### src/rtl/tl_cntr_timed_if.sv
// Signal bundle between the traffic-light controller and its environment:
// car sensors in, lamp codes plus state/timer monitoring out.
interface tl_cntr_timed_if #(
   parameter int CNT_W = 5
);
   logic             ta;
   logic             tb;
   logic [1:0]       la;
   logic [1:0]       lb;
   logic [1:0]       state;
   logic [CNT_W-1:0] timer;

   modport master (
      output ta,
      output tb,
      input  la,
      input  lb,
      input  state,
      input  timer
   );

   modport slave (
      input  ta,
      input  tb,
      output la,
      output lb,
      output state,
      output timer
   );
endinterface

### src/rtl/tl_cntr_timed.sv
// Timed Moore traffic-light controller: sensor-driven min/max green dwell,
// fixed yellow dwell, lamps decoded from the registered state only.
module tl_cntr_timed #(
   parameter int GREEN_MIN = 5,
   parameter int GREEN_MAX = 20,
   parameter int YELLOW    = 3,
   parameter int CNT_W     = 5
) (
   input  logic            clk,
   input  logic            reset,
   tl_cntr_timed_if.slave  bus
);

   typedef enum logic [1:0] {
      S0 = 2'b00,
      S1 = 2'b01,
      S2 = 2'b10,
      S3 = 2'b11
   } state_e;

   localparam logic [1:0] LIGHT_GREEN  = 2'b00;
   localparam logic [1:0] LIGHT_YELLOW = 2'b01;
   localparam logic [1:0] LIGHT_RED    = 2'b10;

   // Last timer value of each dwell; exits are compared against these.
   localparam logic [CNT_W-1:0] GREEN_MIN_LAST = CNT_W'(GREEN_MIN - 1);
   localparam logic [CNT_W-1:0] GREEN_MAX_LAST = CNT_W'(GREEN_MAX - 1);
   localparam logic [CNT_W-1:0] YELLOW_LAST    = CNT_W'(YELLOW - 1);

   state_e           state_q;
   state_e           state_d;
   logic [CNT_W-1:0] timer_q;
   logic [CNT_W-1:0] timer_d;
   logic             greenMinDone;
   logic             greenMaxDone;
   logic             yellowDone;
   logic [1:0]       lightA;
   logic [1:0]       lightB;

   always_ff @(posedge clk) begin
      if (reset) begin
         state_q <= S0;
         timer_q <= '0;
      end else begin
         state_q <= state_d;
         timer_q <= timer_d;
      end
   end

   assign greenMinDone = (timer_q >= GREEN_MIN_LAST);
   assign greenMaxDone = (timer_q == GREEN_MAX_LAST);
   assign yellowDone   = (timer_q == YELLOW_LAST);

   // A green phase ends once the minimum is served and its own road is empty,
   // or unconditionally at the maximum; the cross road's sensor is never used.
   always_comb begin
      state_d = state_q;
      timer_d = timer_q + 1'b1;
      unique case (state_q)
         S0: begin
            if ((greenMinDone && !bus.ta) || greenMaxDone) begin
               state_d = S1;
               timer_d = '0;
            end
         end
         S1: begin
            if (yellowDone) begin
               state_d = S2;
               timer_d = '0;
            end
         end
         S2: begin
            if ((greenMinDone && !bus.tb) || greenMaxDone) begin
               state_d = S3;
               timer_d = '0;
            end
         end
         S3: begin
            if (yellowDone) begin
               state_d = S0;
               timer_d = '0;
            end
         end
         default: begin
            state_d = S0;
            timer_d = '0;
         end
      endcase
   end

   always_comb begin
      lightA = LIGHT_RED;
      lightB = LIGHT_RED;
      unique case (state_q)
         S0:      lightA = LIGHT_GREEN;
         S1:      lightA = LIGHT_YELLOW;
         S2:      lightB = LIGHT_GREEN;
         S3:      lightB = LIGHT_YELLOW;
         default: begin
            lightA = LIGHT_RED;
            lightB = LIGHT_RED;
         end
      endcase
   end

   assign bus.la    = lightA;
   assign bus.lb    = lightB;
   assign bus.state = state_q;
   assign bus.timer = timer_q;

endmodule

### src/flat_wrapper.sv
// flat-port wrapper written by rule: the top's interface ports become plain ports
module tl_cntr_timed_flat 
#(
   parameter int GREEN_MIN = 5,
   parameter int GREEN_MAX = 20,
   parameter int YELLOW    = 3,
   parameter int CNT_W     = 5
)
  (clk, reset, bus_ta, bus_tb, bus_la, bus_lb, bus_state, bus_timer);
  tl_cntr_timed_if #(.CNT_W(CNT_W)) bus_i ();
  input  logic clk;
  input  logic reset;
  input wire logic [$bits(bus_i.ta)-1:0] bus_ta;
  input wire logic [$bits(bus_i.tb)-1:0] bus_tb;
  output wire logic [$bits(bus_i.la)-1:0] bus_la;
  output wire logic [$bits(bus_i.lb)-1:0] bus_lb;
  output wire logic [$bits(bus_i.state)-1:0] bus_state;
  output wire logic [$bits(bus_i.timer)-1:0] bus_timer;
  assign bus_i.ta = bus_ta;
  assign bus_i.tb = bus_tb;
  assign bus_la = bus_i.la;
  assign bus_lb = bus_i.lb;
  assign bus_state = bus_i.state;
  assign bus_timer = bus_i.timer;
  tl_cntr_timed #(.GREEN_MIN(GREEN_MIN), .GREEN_MAX(GREEN_MAX), .YELLOW(YELLOW), .CNT_W(CNT_W)) u_core (.clk(clk), .reset(reset), .bus(bus_i));
endmodule
### config.mk
export PLATFORM = ihp-sg13g2
export DESIGN_NAME = tl_cntr_timed_flat
export DESIGN_NICKNAME = d
export VERILOG_FILES = /design/src/rtl/tl_cntr_timed_if.sv /design/src/rtl/tl_cntr_timed.sv /design/src/flat_wrapper.sv
export SDC_FILE = /design/constraint.sdc
export NUM_CORES = 1
export LEC_CHECK = 0
export ABC_AREA = 1
export BUFFER_PORTS_ARGS = -buffer_cell sg13g2_buf_1
export CAP_MARGIN = 0
export CORE_AREA = 22 22 85 88
export CTS_BUF_LIST = sg13g2_buf_8
export DETAILED_ROUTE_END_ITERATION = 6
export DIE_AREA = 0 0 107 110
export PLACE_DENSITY = 0.4
export SETUP_SLACK_MARGIN = 0.4
export SYNTH_ARGS = -nofsm -noshare
export SYNTH_HDL_FRONTEND = slang
export SYNTH_SLANG_ARGS = --single-unit
### constraint.sdc
create_clock -name clk -period 1.7 [get_ports clk]
set_input_delay 0.085 -clock clk [delete_from_list [all_inputs] [get_ports clk]]
set_output_delay 0.085 -clock clk [all_outputs]
set_load 0.005 [all_outputs]
== After elaboration in Yosys (flattened, before gate mapping) ==
Index checks and enable logic that the tools add are counted.
Widths: inputs -> output; s select.
Word-level totals
  flip-flop bits (word level): 7
  latch bits: 0
  memory bits (writable): 0
  ROM bits: 0
  input bits: 4
  output and inout port bits: 11
  memories: 0
Operators by class
  $add $sub $neg: 1
  multiply operators: 0
  divide/modulo/power cells: 0
  magnitude comparators: 1
  eq/ne operators: 9
  shifts and indexed selects: 0
  muxes and demuxes: 11
  bitwise gates (word level): 0
  reductions and logical operators: 9
Operator list (number)
  $mux 5: 3
  $pmux 5 s3: 1
  $mux 2: 4
  $ne 2x1->1 const B: 4
  $pmux 2 s2: 2
  $pmux 2 s4: 1
  $add 5x1->5 const B: 1
  $eq 5x2->1 const B: 1
  $eq 5x5->1 const B: 1
  $ge 5x3->1 const B: 1
  $eq 2x2->1 const B: 2
  $reduce_and 4->1: 1
  $eq 2x1->1 const B: 1
  $logic_and 1x1->1: 2
  $logic_not 1->1: 2
  $logic_not 2->1: 1
  $logic_or 1x1->1: 2
  $reduce_or 2->1: 1

== Longest topological paths before layout ==
Gate-level depths: netlist of run 1.
  depth after elaboration: 5
  mapped depth: 9
  mapped depth without buffers: 9

== Worst setup path after synthesis of run 1 ==
OpenSTA, ideal clock, no wires.
  path kind: register -> register
  start: register u_core.timer_q[2] (netlist: u_core.bus.timer[2])
  end: register u_core.state_q[1] (netlist: u_core.bus.state[1])
  setup time: 119 ps
  arrival: 697 ps
  required time: 1581 ps
  path slack: 884 ps
  cell stages (with the launch flop): 7
  period minus slack after synthesis: 816 ps
  cell sequence: dfrbpq_1 nor2_2 nand2_2 o21ai_1 nand2_2 nand2_2 nor2b_2
Between the ends
  longest elaborated chain between the ends: 5
RTL lines
  start, declared: line tl_cntr_timed.sv:32  | logic [CNT_W-1:0] timer_q;
  start signal, assigned: line tl_cntr_timed.sv:46  | timer_q <= timer_d;
  $ge 5x3->1: line tl_cntr_timed.sv:50  | assign greenMinDone = (timer_q >= GREEN_MIN_LAST);
  $logic_and 1x1->1, on equally long branches: line tl_cntr_timed.sv:73, tl_cntr_timed.sv:61
  $logic_or 1x1->1, on equally long branches: line tl_cntr_timed.sv:73, tl_cntr_timed.sv:61
  $ne 2x1->1 (no source line)
  $reduce_and 4->1 (no source line) *
  end signal, assigned: line tl_cntr_timed.sv:45  | state_q <= state_d;
  end, declared: line tl_cntr_timed.sv:30  | state_e state_q;
Every way passes the cells marked *; elsewhere a longest branch is shown, timed or not.
A chain may end at the register's enable or synchronous reset.

== Final worst setup path of run 1 ==
Same ends and word-level chain as after synthesis.

==> summary by stage, run 1 <==
Status
The flow ran to the end, and the final reports show no timing, DRC or antenna violations.

Routing
The detailed-routed wire length on Metal4 is 2 um. The routed layout has 360 vias. The Metal3 wirelength from detailed routing is 685 um. The Metal2 wire length is 765 um. The remaining routing DRC violations is 0.

Once detail routing completed, the nets flagged for antenna violations numbered 0. The first routing iteration left 20 violations. The number of vias per cell is 4.74. Before antenna repair, the detailed router went through 3 iterations. Dividing the detail-routed wire length by the instance count gives 19.1 um. The final wirelength is 1450 um.

Floorplanning
The core region area is 4040 sq um. The I/O pin count is 15. The number of well taps is 0.

The die span in x is 107 um. Once the floorplan was initialized, standard cells occupied 18.9% of the core. The die area is 11800 sq um. Row generation in the floorplan step produced 17 rows.

In this run the vertical extent of the chip is 110 um.

Run
The max capacitance violation total is 0.

Worst hold path
The worst min-delay path category is in2reg.

Cells and area
Of the cells placed in the final design, the portion with a size suffix greater than 1 is 21.1%. The number of inserted diodes is 0. Compared with the post-synthesis result, the final layout area differs by 28.1%.

After routing the design area is 976 sq um. The filler cell count is 297. The net count of the finished layout is 81. The most frequent standard cell in the layout excluding fill and tap cells is buf_1. In the layout the commonest cells are buf_1, nand2_1, inv_1, dfrbpq_1, tiehi.

Timing
Counting I/O delays and the setup requirement, the final critical path takes 0.888 ns. Adding up every negative setup slack in the final design gives 0 ns. The final hold violation count is 0. The fmax is 1130 MHz.

For the pin with the worst max-slew slack, the measured transition is 0.172 ns. The max-fanout violation count is 0. Setup repair after global routing left no endpoint under its margin.

The minimum hold slack is 0.188 ns. The portion of the clock cycle consumed by the worst path in the final layout is 52.2%. The remaining max-slew budget at the tightest pin is 93.1%. The final worst clock skew is 0.00157 ns. Setup violations remaining at the end of the flow were counted as 0. The number of pins with negative max-slew slack in the final report is 0.

Global route
Entering global routing, the biggest net connects 7 pins. The via count of the first global-routing pass is 383. The initial antenna violation count came to 0. The first global-routing pass estimated 2430 um of wire. The total overflow left after global routing is 0. For this run, the total global-route usage over all layers was measured as 2.03%.

Power
The worst-case IR drop observed on VDD is 3990 uV. The static leakage power is 0.193 uW. In this run the power density over the cells is 709 nW/um^2.

Setup path
The largest fanout on the critical path is 5. STA classifies the critical path endpoint as a flop. The startpoint kind of the worst setup timing path is a flop. STA puts the critical path data required time at 1.70 ns. STA puts the critical path data arrival time at 0.89 ns. The category of the critical setup timing path is reg2reg.

Logic synthesis
A synthesized cell averages 14.4 sq um. Synthesis instantiated 17 different standard cells from the library. For this run, the register share of the synthesized area comes to 45.0%. The synthesized design spends more area on one cell type than any other, namely dfrbpq_1. After synthesis, the cell types taking the most area are dfrbpq_1, nand2_2, nand2_1.

The top cell type's share of synthesized area is 45.0%. Counting flops and latches in the post-synthesis netlist gives 7. For this run, the number of Yosys warnings is 1. The synthesized area is 762 sq um. The cell count after synthesis is 53.

Clock network
The clock-pin slew of the registers on the worst-case setup and hold paths is 0.02 ns. In this run the number of H-tree levels came out at 1. The CTS root buffer is buf_8. The number of hold buffers added after CTS was 0. Counting along the longest clock path gives a buffer depth of 2. Buffers added to address setup during post-CTS repair amount to 0. The clock insertion delay at the later pin of the skew report is 0.12 ns. The total clock sinks is 7. The CTS tree is done. The post-cts sizing count is 0. Clock tree synthesis inserted a total of 3 buffers.

Place
The final estimated routing congestion in global placement is 0.463. The placed wire-length estimate after detailed placement is 1200 um. The port buffer count is 14. The cell area reported after detailed placement is 900 sq um.
[final timing paths]
kind	endpoint	slack, ns	cells after the start	from
hold / removal	u_core.bus.timer[4]	0.19	2	reset
setup reg to reg	u_core.bus.state[1]	0.81	6	u_core.bus.timer[2]
setup / recovery	u_core.bus.state[1]	0.81	6	u_core.bus.timer[2]
hold reg to reg	u_core.bus.timer[0]	0.30	1	u_core.bus.timer[0]
[synthesized netlist by cell type]
| master | n |
|---|---|
| nand2_1 | 8 |
| dfrbpq_1 | 7 |
| inv_1 | 6 |
| nand2_2 | 6 |
| nor2_1 | 5 |
| nand2b_1 | 3 |
| nand3_1 | 3 |
| nor3_2 | 3 |
| a21oi_1 | 2 |
| inv_2 | 2 |
| xor2_1 | 2 |
| buf_1 | 1 |
| nor2_2 | 1 |
| nor2b_2 | 1 |
| o21ai_1 | 1 |
| tiehi | 1 |
| xnor2_1 | 1 |
[metal layers]
layer,track usage (%),share of wire [%]
Metal2,5.51,53
Metal3,2.90,47
Metal4,0,0.14
Metal5,0,0
[power by group]
group	total [uW]	switching [uW]	internal [uW]
logic	201	114	87.4
registers	310	30.3	279
clock network	181	50.0	131
total	692	194	498
[flip-flops by register name (all words and copies together), names as in the netlist]
| signal | count |
|---|---|
| u_core.bus.timer | 5 |
| u_core.bus.state | 2 |
[area by class of cell]
| class | count | area, sq um | area share (%) |
|---|---|---|---|
| clock buffers | 3 | 70.8 | 7.25 |
| flip-flops and latches | 7 | 343 | 35.1 |
| repair buffers | 14 | 102 | 10.4 |
| inverters | 8 | 47.2 | 4.83 |
| clock inverters | 1 | 5.44 | 0.558 |
| multi-input cells | 36 | 357 | 36.6 |
| tie cells | 7 | 50.8 | 5.20 |
[kinds of logic (layout without fill, tap and decap cells)]
kind of cell | Yosys count | in the layout | share of synthesized area, %
AOI/OAI and AO/OA | 3 | 3 | 3.57
xor gates and xnor gates | 3 | 3 | 5.71
buffers and inverters | 9 | 26 | 7.14
DFF | 7 | 7 | 45.0
other | 1 | 7 | 0.952
and+or+nand+nor | 30 | 30 | 37.6
[metrics by stage]
| stage | std cells | power [uW] | setup slack (ns) | utilization (%) |
|---|---|---|---|---|
| after floorplan | 59 | 452 | 0.884 | - |
| after global routing | 76 | 747 | 0.679 | 24.2 |
| after CTS | 76 | 706 | 0.791 | 24.2 |
| after detailed placement | 72 | 519 | 0.810 | 22.3 |
| after global placement | 72 | 517 | 0.816 | 22.3 |
| final | 76 | 692 | 0.812 | 24.2 |
[worst max-delay path, stage by stage, from the launching register on]
cell and delay (ns):
dfrbpq_1 0.22, nor2_2 0.09, nand2_2 0.07, o21ai_1 0.16
nand2_2 0.10, nand2_2 0.04, nor2b_2 0.08
Note: power is estimated with default switching activity, not from simulation.
==> run 2: changes to the inputs <==
==> constraint.sdc (replaced) <==
create_clock -name clk -period 0.83 [get_ports clk]
set_input_delay 0.0415 -clock clk [delete_from_list [all_inputs] [get_ports clk]]
set_output_delay 0.0415 -clock clk [all_outputs]
set_load 0.005 [all_outputs]
==> run 2 against run 1 <==
The run now ends with setup timing unresolved. First-iteration DRC count is 60% lower. Clock skew is essentially flat. Via count grew 16%. Wire length grew 29%. Sequential power rose by 100%. Sequential share of layout area is 9.6 points lower. Design area rose by 41%. Register-to-register slack got worse by 0.84 ns. Largest power group is now combinational cells. Hold slack got worse by 0.048 ns.
==> summary by stage, run 2 (synthesized netlist as in run 1, its figures left out) <==
Floorplanning
The floorplan has 17 rows. The initial utilization of the core area, before any placement, comes to 18.9%. The die span in x is 107 um. The I/O pin count is 15. The number of well taps is 0. The die covers 11800 sq um. The height of the chip is 110 um.

The core region area is 4040 sq um.

Routing
The first routing iteration left 8 violations. In the routed layout, each cell is associated on average with a via count of 4.36. The Metal3 wirelength from detailed routing is 699 um. The Metal2 wire length is 1170 um. The routed layout has 419 vias. After detailed routing, the Metal4 layer carries 0 um of wire.

Dividing the detail-routed wire length by the instance count gives 19.5 um. The remaining routing DRC violations is 0. The final wirelength is 1870 um. The count of nets left with antenna violations once routing finished came out at 0. The number of detailed-route iterations in the first pass is 4.

Global route
Summed over all layers, the global routing overflow is 0. The global-route usage over all layers is 2.29%. The initial antenna violation count is 0. The maximum number of pins on one net before global-route repair is 6. In the global route stage, Metal2 resource usage came out at 6.78%. The via count of the first global-routing pass is 418. The highest-utilization routing layer at the global route stage is Metal2. The global-route wire length before repair is 2690 um.

The Metal4 usage is 0%. Global routing consumed, on the Metal3 layer, 2.83% of the routing resources.

Timing
At the pin with the least slew margin, the transition time is 0.164 ns. Setup repair after global routing could not meet its margin everywhere. On the final layout, the worst clock skew is 0.00139 ns. The portion of the clock cycle consumed by the worst path in the final layout is 104%. Static timing analysis puts the maximum clock frequency at 1160 MHz. The max-fanout violation count is 0.

The worst pin sits at a relative slew slack of 93.5%. The final hold violation count was 0. Setup slack on the critical path of the routed design comes to -0.0294 ns. The number of pins with negative max-slew slack in the final report came to 0. Setup violations remaining at the end of the flow were counted as 6. For the finished layout, the period the worst path requires is 0.859 ns.

Clock network
Buffers inserted to repair hold after CTS numbered 0. TritonCTS built the clock tree. Clock tree synthesis inserted a total of 3 buffers. The CTS H-tree depth is 1. No sink is reached through more buffers than the 2 on the longest clock path.

The tree built by TritonCTS fans out to 7 sinks. The clock insertion delay at the later pin of the skew report is 0.12 ns. The CTS root buffer is buf_8.

The clock-pin slew of the registers on the worst-case setup and hold paths is 0.02 ns.

Setup path
In this run the worst path has a maximum fanout of 3. By startpoint and endpoint, the worst setup path is classified as reg2reg. STA classifies the critical path endpoint as a flop.

In this run the critical register-to-register path is launched from u_core.bus.timer[2]. In this design, the stage delay of the slowest critical-path cell is 0.18 ns. The critical path required time is 0.83 ns. The critical path launch point is u_core.bus.timer[2]. The critical path goes through nor2_2, nand2_2, nand2b_1, nand2_1, nand2_2, nand2_2, nand2_2, nand2_2, a21oi_2. The most critical setup path has its endpoint at u_core.bus.timer[1]. For the worst setup path, the data arrival time is 0.86 ns.

The master of the slowest instance on the critical path is dfrbpq_2. Counting stages on the worst path, the most repeated cell is nand2_2. The worst reg2reg path endpoint is u_core.bus.timer[1]. Across all register-to-register paths, the minimum setup slack is -0.03 ns. The worst reg-to-reg path cell count is 9. The startpoint kind of the worst setup timing path is a flop.

Cells and area
The area growth from synthesis to layout is 80.7%. The number of inserted diodes is 0. The filler cell count is 281.

In the final design database the tool counted 101 nets. The most frequent standard cell in the layout excluding fill and tap cells is buf_1. The count of cells in the finished layout, fillers not included, comes to 96.

In the final layout, the multi-input gates occupy 374 sq um. The final design utilization is 34.1%. The post-route netlist has 50.0% of its cells at a drive strength greater than 1. The register with the most flip-flops in the layout has 5 of them.

In the layout the commonest cells are buf_1, buf_8, buf_2. The combined flip-flop and latch cell area is 352 sq um.

Place
The congestion estimate from routability-driven global placement came to 0.464. The placed wire-length estimate after detailed placement is 1360 um. The port buffer count is 14. The instance count after placement with tap cells included is 84.

Run
The max capacitance violation total is 0.

Power
The power density relative to cell area is 1420 nW/um^2. Summed over all cells, the static leakage comes to 0.177 uW. The worst supply voltage drop on vdd is 4440 uV.

Worst hold path
In this run the most critical hold path is launched from reset. The worst min-delay path category is in2reg.

Status
The run finished, with violations left. The final reports fail on setup timing.
[run 2: how the worst min path moves through the flow]
stage                                      to  slack, ns  depth (start not counted)
after floorplan           u_core.bus.state[0]       0.09                          1
after global placement    u_core.bus.state[0]       0.27                          2
after detailed placement  u_core.bus.state[0]       0.27                          2
after CTS                 u_core.bus.state[0]       0.14                          2
after global routing      u_core.bus.state[0]       0.17                          2
final                     u_core.bus.state[0]       0.14                          2
[run 2: metrics by stage]
stage	cell area, sq um	hold WS [ns]	setup TNS, ns	worst slack [ns]	total power [uW]
after floorplan	811	0.0942	0	0.0395	932
after global placement	992	0.266	-0.0312	-0.0193	1120
after detailed placement	992	0.270	-0.0855	-0.0271	1130
after CTS	1240	0.142	-0.124	-0.0277	1740
after global routing	1380	0.174	-0.622	-0.105	2060
final	1380	0.140	-0.158	-0.0294	1950
[run 2: where the power goes]
| group | total (uW) | internal [uW] | switching (uW) |
|---|---|---|---|
| sequential | 634 | 584 | 50.6 |
| clock | 374 | 269 | 105 |
| combinational | 944 | 580 | 365 |
[run 2: worst max-delay path: cells and delay by family (launching register included)]
family          cells  cell delay (ns)
flops               1             0.18
simple gates        8             0.51
compound gates      1             0.06
[run 2: final cells by class]
type,count,area share [%]
Sequential cell,7,25.6
Clock inverter,1,0.395
Clock buffer,3,5.14
Timing Repair Buffer,34,33.7
Multi-Input combinational cell,36,27.1
Inverter,8,4.35
Tie cell,7,3.69
[run 2: layer usage]
layer | vias up | share of wire [%]
Metal1 | 246 | -
Metal2 | 173 | 63
Metal3 | 0 | 37
Metal4 | 0 | 0
Metal5 | - | 0
[run 2: repair_timing]
action / 4_1_cts / 5_1_grt
pin swaps: 2 / 2
endpoints found under the setup margin: 18 / 18
resized for setup: 31 / 12
cloned: 0 / 0
setup buffers: 5 / 3
==> run 3: changes to the inputs <==
--- a/config.mk
+++ b/config.mk
@@ -9,7 +9,6 @@
 export BUFFER_PORTS_ARGS = -buffer_cell sg13g2_buf_1
 export CAP_MARGIN = 0
 export CORE_AREA = 22 22 85 88
-export CTS_BUF_LIST = sg13g2_buf_8
 export DETAILED_ROUTE_END_ITERATION = 6
 export DIE_AREA = 0 0 107 110
 export PLACE_DENSITY = 0.4
==> run 3 against run 2 <==
The flow still finishes with violations (setup timing). Clock skew is 0.0061 ns higher. Global-route usage is 0.19 points lower. Critical path depth stayed put. Setup slack better by 0.0018 ns. Critical endpoint unchanged. Largest cell class unchanged.
==> summary by stage, run 3 (synthesized netlist as in run 1, its figures left out) <==
Status
The run finished, with violations left. The final reports fail on setup timing.

Power
The static leakage power is 0.180 uW. The total power consumption of the routed design is 1590 uW. The worst-case IR drop observed on VDD is 5280 uV.

For this design the ratio of total power to cell area is 1260 nW/um^2.

Routing
The number of vias per cell is 4.22. For this block, wires on Metal2 add up to 983 um. In the detailed route, the total length drawn on Metal4 is 7 um. In the detailed route, the total length drawn on Metal3 is 694 um.

The detail route stage leaves a number of antenna-violating nets equal to 0. After detailed routing, the average wire length per cell comes to 17.2 um. In the routed design, unresolved DRC markers number 0. The number of detailed-route iterations in the first pass is 4.

The count of routing violations after the opening detailed-route iteration is 5. The routed design has 1690 um of wire. The total via count in the routed design is 414.

Setup path
The type of element capturing the critical path is a flop. The startpoint kind of the worst setup timing path is a flop. Data on the critical path is required at its endpoint by 0.86 ns.

The setup path with the least slack is of type reg2reg. The largest fanout on the critical path is 3. At the worst endpoint, the arrival time is 0.89 ns.

Cells and area
The synthesis-to-layout area growth is 66.0%. The final layout contains 103 nets. The final cell count without fillers is 98. The library cell used most frequently in the layout, excluding fill and tap cells, is buf_1. The repair_antennas step left the layout with diodes totalling 0. Cells fill 31.3% of the core in the end. The top cell types in the final layout, fill and taps aside, are buf_1, buf_2, nand2_2.

In the final layout, the share of cells above drive strength 1 is 45.9%. The flip-flop count of the largest register, all copies and words added is 5.

Run
The max capacitance violation total is 0.

Timing
The fmax is 1170 MHz. The final hold violation count is 0. Dividing the final minimum period by the clock period gives 103%. Setup violations remaining at the end of the flow were counted as 6.

The minimum hold slack is 0.101 ns. The number of pins with negative max-slew slack in the final report is 0. After layout, the worst setup slack is -0.0276 ns. For the final database, setup skew stands at 0.00750 ns. In this run the tightest slew margin relative to its limit is 93.5%. The max-fanout violation count came to 0. After layout, the minimum clock period comes to 0.858 ns. Setup repair after global routing could not meet its margin everywhere. At the pin with the least slew margin, the transition time is 0.162 ns.

Worst hold path
The min-delay analysis places its worst path in the category in2reg.

Clock network
The number of buffers created by CTS is 3. The total clock sinks is 7. The CTS root buffer is buf_2.

The longest clock path from root to sink contains 2 buffers. Clock-pin slew was measured on the worst setup and hold paths at 0.05 ns. TritonCTS built the clock tree. At the later pin of the worst-skew pair, clock insertion delay measures 0.15 ns.

The CTS H-tree depth is 1. The count of hold-fix buffers inserted at cts is 0.

Global route
The maximum number of pins on one net before global-route repair is 6. The Metal4 usage is 0%. The Metal2 routing resource usage after global routing is 6.00%. The Metal3 usage is 2.77%. The initial antenna violation count came to 0. The via count of the first global-routing pass is 413.

The global-route wire length before repair is 2510 um. In this run the most used layer during global routing was Metal2. The global-route usage over all layers is 2.10%. After global routing the overflow that remains totals 0.

Floorplanning
Once the floorplan was initialized, standard cells occupied 18.9% of the core. 15 I/O pins were placed. The floorplan row count is 17. The die span in x is 107 um. The design received a total of 0 well taps at floorplan. The core region area is 4040 sq um. The floorplan step defined a die boundary enclosing 11800 sq um.

The die is 110 um tall.

Place
Including well taps, the total number of placed cells is 84. Port buffering added 14 buffers. The placed wire-length estimate after detailed placement is 1360 um. The final estimated routing congestion in global placement is 0.464.
run 3: timing repair:
action	in CTS	in global routing
gates resized for setup	29	6
setup buffers	8	2
pin swaps	3	1
setup endpoints to repair	18	18
run 3: layer usage:
layer / vias up / part of all wire (%)
Metal2: 162 / 58
Metal3: 2 / 41
Metal5: - / 0
Metal1: 250 / -
Metal4: 0 / 0.42
run 3: stage by stage:
stage / setup WS, ns / setup TNS (ns) / instance area [sq um]
floorplan: 0.0395 / 0 / 811
global placement: -0.0193 / -0.0312 / 992
detailed placement: -0.0271 / -0.0855 / 992
CTS: -0.0446 / -0.193 / 1190
global route: -0.110 / -0.615 / 1260
finish: -0.0276 / -0.109 / 1260
run 3: final timing paths:
kind                       start                  end  slack [ns]  cells past startpoint
min                        reset  u_core.bus.state[0]        0.10                      2
max          u_core.bus.timer[2]  u_core.bus.timer[1]       -0.03                      9
min reg2reg  u_core.bus.timer[1]  u_core.bus.timer[1]        0.35                      2
max reg2reg  u_core.bus.timer[2]  u_core.bus.timer[1]       -0.03                      9
run 3: layout make-up:
class	instances	area [sq um]
tie cells	7	50.8
inverters	8	68.9
flip-flops and latches	7	352
fillers	289	2780
repair buffers	36	386
clock inverters	1	5.44
clock buffers	3	27.2
multi-input cells	36	374
run 3: where the power goes:
| part | internal (uW) | switching (uW) |
|---|---|---|
| Sequential | 580 | 44.9 |
| Clock | 75.1 | 83.3 |
| Combinational | 462 | 347 |
run 3: critical path, stage by stage (launching register included):
cell,delay [ns]
dfrbpq_2,0.20
nor2_2,0.07
nand2_2,0.08
nand2b_1,0.05
nand2_1,0.06
nand2_2,0.04
nand2_2,0.07
nand2_2,0.06
nand2_2,0.06
a21oi_2,0.06
